### config.mk
export PLATFORM = ihp-sg13g2
export DESIGN_NAME = hex_scan_mux
export DESIGN_NICKNAME = d
export VERILOG_FILES = /design/src/rtl/hex_scan_mux.sv
export SDC_FILE = /design/constraint.sdc
export NUM_CORES = 1
export LEC_CHECK = 0
export BUFFER_PORTS_ARGS = -buffer_cell sg13g2_buf_4
export CAP_MARGIN = 40
export CORE_MARGIN = 20
export CORE_UTILIZATION = 58
export CTS_BUF_LIST = sg13g2_buf_2
export CTS_CLUSTER_DIAMETER = 150
export DETAILED_ROUTE_END_ITERATION = 6
export PLACE_DENSITY = 0.91
export SETUP_SLACK_MARGIN = 0.1
export SLEW_MARGIN = 20
export SYNTH_ARGS = -nofsm -noshare
export SYNTH_HDL_FRONTEND = slang
export SYNTH_SLANG_ARGS = --single-unit
### constraint.sdc
create_clock -name clk -period 1.7 [get_ports clk]
set_clock_uncertainty 0.2 [all_clocks]
set_input_delay 0.255 -clock clk [delete_from_list [all_inputs] [get_ports clk]]
set_output_delay 0.255 -clock clk [all_outputs]
set_load 0.02 [all_outputs]
### src/rtl/hex_scan_mux.sv
// Time-multiplexed driver for a common-segment 8-digit display with a
// frame-synchronous shadow copy of the patterns and a per-slot blanking gap.
// Optional brightness control is enabled by defining SCAN_DIM_EN.
module hex_scan_mux #(
  parameter int DIV       = 6250,
  parameter int BLANK_CYC = 16
) (
  input  logic        clk,
  input  logic        clr,
  input  logic [55:0] hex_in,
`ifdef SCAN_DIM_EN
  input  logic [1:0]  dim,
`endif
  output logic [6:0]  seg_n,
  output logic [7:0]  dig_n,
  output logic [2:0]  digit_idx,
  output logic        frame_start
);

  localparam int              CW   = (DIV > 2) ? $clog2(DIV) : 1;
  localparam logic [CW-1:0]   LAST = CW'(DIV - 1);

`ifdef SCAN_DIM_EN
  localparam int W      = DIV - BLANK_CYC;
  localparam int LEN_00 = W;
  localparam int LEN_01 = (3 * W) >> 2;
  localparam int LEN_10 = W >> 1;
  localparam int LEN_11 = W >> 2;
`endif

  logic [CW-1:0] slot_cnt, cnt_nx;
  logic [2:0]    idx, idx_nx;
  logic [55:0]   shadow, shadow_nx;
  logic          slot_end, load;
  logic          lit;
  logic [6:0]    seg_nx;
  logic [7:0]    dig_nx;
`ifdef SCAN_DIM_EN
  int            lit_len;
`endif

  // Outputs are computed from the next state so they line up with the
  // counters in the same cycle rather than lagging by one clock.
  always_comb begin
    slot_end  = (slot_cnt == LAST);
    load      = slot_end && (idx == 3'd7);
    cnt_nx    = slot_end ? '0 : slot_cnt + 1'b1;
    idx_nx    = slot_end ? idx + 3'd1 : idx;
    shadow_nx = load ? hex_in : shadow;

    lit = (int'(cnt_nx) >= BLANK_CYC);
`ifdef SCAN_DIM_EN
    case (dim)
      2'b00:   lit_len = LEN_00;
      2'b01:   lit_len = LEN_01;
      2'b10:   lit_len = LEN_10;
      default: lit_len = LEN_11;
    endcase
    lit = lit && (int'(cnt_nx) < BLANK_CYC + lit_len);
`endif

    seg_nx = 7'h7F;
    dig_nx = 8'hFF;
    if (lit) begin
      seg_nx = shadow_nx[int'(idx_nx) * 7 +: 7];
      dig_nx = ~(8'd1 << idx_nx);
    end
  end

  // NOTE: non-blocking assignments here so every register samples the
  // pre-edge values computed above, independent of statement order.
  always_ff @(posedge clk or negedge clr) begin
    if (!clr) begin
      slot_cnt    <= '0;
      idx         <= 3'd0;
      // NOTE: the shadow store is reset explicitly; the first frame must
      // display blank rather than whatever the flops powered up with.
      shadow      <= '1;
      seg_n       <= 7'h7F;
      dig_n       <= 8'hFF;
      digit_idx   <= 3'd0;
      frame_start <= 1'b0;
    end else begin
      slot_cnt    <= cnt_nx;
      idx         <= idx_nx;
      shadow      <= shadow_nx;
      seg_n       <= seg_nx;
      dig_n       <= dig_nx;
      digit_idx   <= idx_nx;
      frame_start <= load;
    end
  end

endmodule

==> metrics list <==
* Final antenna diode count: 0
- Final-report max-slew violation count: 0
* Vias in the first global route: between 4,000 and 5,000
- 77 I/O pins were placed.
- Total power density per cell area: 290 nW/um^2
* Metal4 layer wire length in the routed design: between 7000 and 8000 um
- Final worst setup slack: -0.259 ns
- Global routing finished with a remaining overflow of 0.
* Number of max-fanout violations in the final report: 1
- Initial Utilization: around three fifths
* Die Area: between 20,000 and 30,000 sq um
* Standby leakage power: about 250 nW
* Top cells by area in the synthesized netlist: dfrbpq_1 52%, o21ai_1 8.7%, mux4_1 6.4%
* Share of synthesized area occupied by flip-flops and latches: between 50% and 60%
- The synthesized netlist occupies a cell area of around 8300 sq um.
- The number of antenna violations at the first check in global routing is 0.
* Wl on Metal2: around 13,000 um
* HPWL Detailed: approximately 14,000 um
- Relative to the synthesized area, the layout overhead comes to 46.6%.
- Final #Nets: around 770
* Vias per std cell: 7.99
* # port buffers: 76
- Across every metal layer, demand over resource in global routing totals between 10 and 15%.
- The die is between 150 and 200 um wide.
- Final design utilization: 90.1%
- Share of the clock period used by the worst path: 115%
- STA classifies the critical path startpoint as a flip-flop.
* Max rail drop VDD: around 10,000 uV
* Remaining max-slew budget at the tightest pin: 85.9%
* Share of post-route cells with drive strength above 1: between 20 and 30%
- Most numerous cell types in the synthesized netlist: 88 x dfrbpq_1, 80 x o21ai_1, 72 x nand2_1
- Crit Path Class: flip-flop to flip-flop
- Among all cell types in the netlist, the one instantiated most often is dfrbpq_1.
* Routed wire length: 33,000 um
- Static timing analysis puts the maximum clock frequency at 0.510 GHz.
* Final estimated routing congestion in global placement: ~0.54
- Flip-flop and latch count after synthesis: around 90
- Dominant combinational cell family by area after synthesis: simple AND/OR/NAND/NOR gates
* Critical Path Fanout Max: 6
- The number of nets in the synthesized netlist is 528.
- Clock tree from TritonCTS: done
- Post-route insts no fill: between 700 and 800
- Data required, critical path: 1.75 ns
- DRC errors left: 0
* Share of synthesized area spent on multiplexers: a little under a tenth
* Failing checks: max-fanout violations, negative setup slack
- CTS placed an instance of buf_2 at the clock tree root.
- Hold Vio Cnt, Final: 0
* First-pass iteration count of the detailed router: 5
* Placeable Area: ~13,000 sq um
- The number of placed instances, taps included, is 598.
* Main flop type after synthesis: dfrbpq_1
* Wire length of the first global-routing pass: around 39,000 um
- Count of synthesis-stage warnings from yosys: 1
* Post-DRT Antenna Nets: 0
- The flow ran to the end, but the final reports show violations.
- At the pin with the least slew margin, the transition time is around 0.35 ns.
- In this run the biggest area consumer among cell types represents about half of the synthesized area.
* Via count: ~5,700
- For this design, the sink count on the clock tree is 88.
* Maximum clock insertion buffer count: 2
- Across the run, the number of max-cap violations was 0.
- Count of H-tree levels built during CTS: 4
- Well-tap cell count: 0
- Kind of path behind the tightest hold check: flip-flop to flip-flop
- Summed over all instances, the cell type with the most area after synthesis is dfrbpq_1.
* Sort of element at the end of the critical path: flip-flop
- Mean area per synthesized cell: roughly 18 sq um
- Wire length per cell after detailed routing: approximately 46 um
- Wire segments on Metal3 add up to between 10,000 and 15,000 um in the final route.
* Die span in y: around 160 um
- Unrepaired setup endpoints after global routing: true
- Prior to clock tree synthesis, the placed netlist has a worst setup slack of -0.0596 ns.
- Clock-pin slew on the worst setup and hold paths: about 0.090 ns
* Area share of and/or/nand/nor cells after synthesis: 17.6%
* Post-synthesis compound-gate area fraction: 12.1%
- Worst path arrival time: approximately 2 ns
- Site row count: 30
* Detailed router's first-iteration violation count: between 900 and 1,000
- Synthesis handed over a netlist of 470 instances.
- Number of setup violations in the final report: 71
- Fill cell total of the finished layout: approximately 250
- For the finished layout, the period the worst path requires is between 1.5 and 2 ns.
- The number of clock buffers added by TritonCTS is 17.
- Xor/xnor share of the synthesized area: roughly 2.4%
* Number of different library cells in the post-synthesis netlist: 30
- Largest net degree at the start of global routing: 17
- For the worst-skew pair, the clock arrives at the later sink with an insertion delay of around 0.39 ns.
logic make-up after synthesis:
logic type	Yosys count
muxes	26
DFF	88
AOI/OAI and AO/OA	107
xor gates and xnor gates	14
buffers and inverters	64
and+or+nand+nor	171
final cells by class:
class	instances	area [sq um]	area share, %
sequential	88	4320	35.5
timing repair buffer	259	3890	32.0
clock buffer	17	154	1.27
multi-input combinational	318	3620	29.7
clock inverter	8	43.5	0.358
inverter	25	136	1.12
through the flow:
step / hold slack, ns / power [mW] / TNS, ns / area, sq um
after floorplan: 0.0604 / 2.60 / 0 / 8300
after global routing: 0.137 / 3.57 / -14.72 / 12200
after CTS: 0.0980 / 3.41 / -0.0144 / 11300
after detailed placement: 0.0799 / 2.71 / -0.249 / 9700
final: 0.116 / 3.53 / -13.29 / 12200
after global placement: 0.0747 / 2.71 / -0.0114 / 9700
worst paths after layout:
| check | from | to | slack [ns] | depth (start not counted) |
|---|---|---|---|---|
| hold / removal | shadow[25]$_DFF_PN1_ | shadow[25]$_DFF_PN1_ | 0.12 | 2 |
| max in group asynchronous | clr | shadow[42]$_DFF_PN1_ | 0.43 | 4 |
| setup / recovery | slot_cnt[8]$_DFF_PN0_ | seg_n[1]$_DFF_PN1_ | -0.26 | 9 |
| min in group asynchronous | clr | shadow[50]$_DFF_PN1_ | 0.27 | 2 |
| hold reg to reg | shadow[25]$_DFF_PN1_ | shadow[25]$_DFF_PN1_ | 0.12 | 2 |
| setup reg to reg | slot_cnt[8]$_DFF_PN0_ | seg_n[1]$_DFF_PN1_ | -0.26 | 9 |
sequential cells by signal, indices dropped and copies added (netlist names):
name,flops
shadow,56
slot_cnt,13
dig_n,8
seg_n,7
idx,3
frame_start,1
critical path, stage by stage, from the launching register on:
cell and delay, ns:
dfrbpq_2 0.22, or4_1 0.23, buf_2 0.10, or4_1 0.27
buf_8 0.13, buf_8 0.08, mux4_1 0.24, o21ai_1 0.14
o21ai_1 0.13, nor2b_1 0.12
report_power, final:
part / total, mW / internal [mW] / switching (mW)
clock network: 0.776 / 0.211 / 0.564
logic: 0.219 / 0.138 / 0.0807
registers: 2.54 / 2.54 / 0
total: 3.53 / 2.89 / 0.645
repair_timing:
action / 4_1_cts / 5_1_grt
resized for setup: 52 / 103
pin swaps: 13 / 38
cloned: 0 / 0
setup buffers: 14 / 21
endpoints found under the hold margin: 58 / 0
hold buffers: 57 / 0
setup endpoints to repair: 72 / 75
metal layers:
| layer | vias to the layer above | GRT usage [%] | share of wire (%) |
|---|---|---|---|
| Metal5 | - | 0 | 1.1 |
| Metal4 | 66 | 3.90 | 22 |
| Metal3 | 818 | 18.2 | 37 |
| Metal2 | 2635 | 36.2 | 40 |
| Metal1 | 2195 | - | - |
cells in the final DEF, fill, tap and decap left out, drive strengths merged:
cell type / synthesis / final
nor4: 3 / 3
xnor2: 9 / 9
and3: 3 / 3
nand2b: 8 / 8
or3: 4 / 4
nand4: 8 / 8
a22oi: 6 / 6
and4: 2 / 2
dfrbpq: 88 / 88
inv: 25 / 33
a21o: 1 / 1
xor2: 5 / 5
a21oi: 17 / 17
nor2b: 6 / 6
and2: 9 / 9
nand3b: 1 / 1
or2: 2 / 2
buf: 39 / 219
nand2: 72 / 72
a221oi: 3 / 3
mux4: 14 / 14
nand3: 10 / 10
nor3: 21 / 21
dlygate4sd3: 0 / 57
or4: 3 / 3
nor2: 19 / 19
o21ai: 80 / 80
mux2: 12 / 12
(Power assumes the default switching activity.)
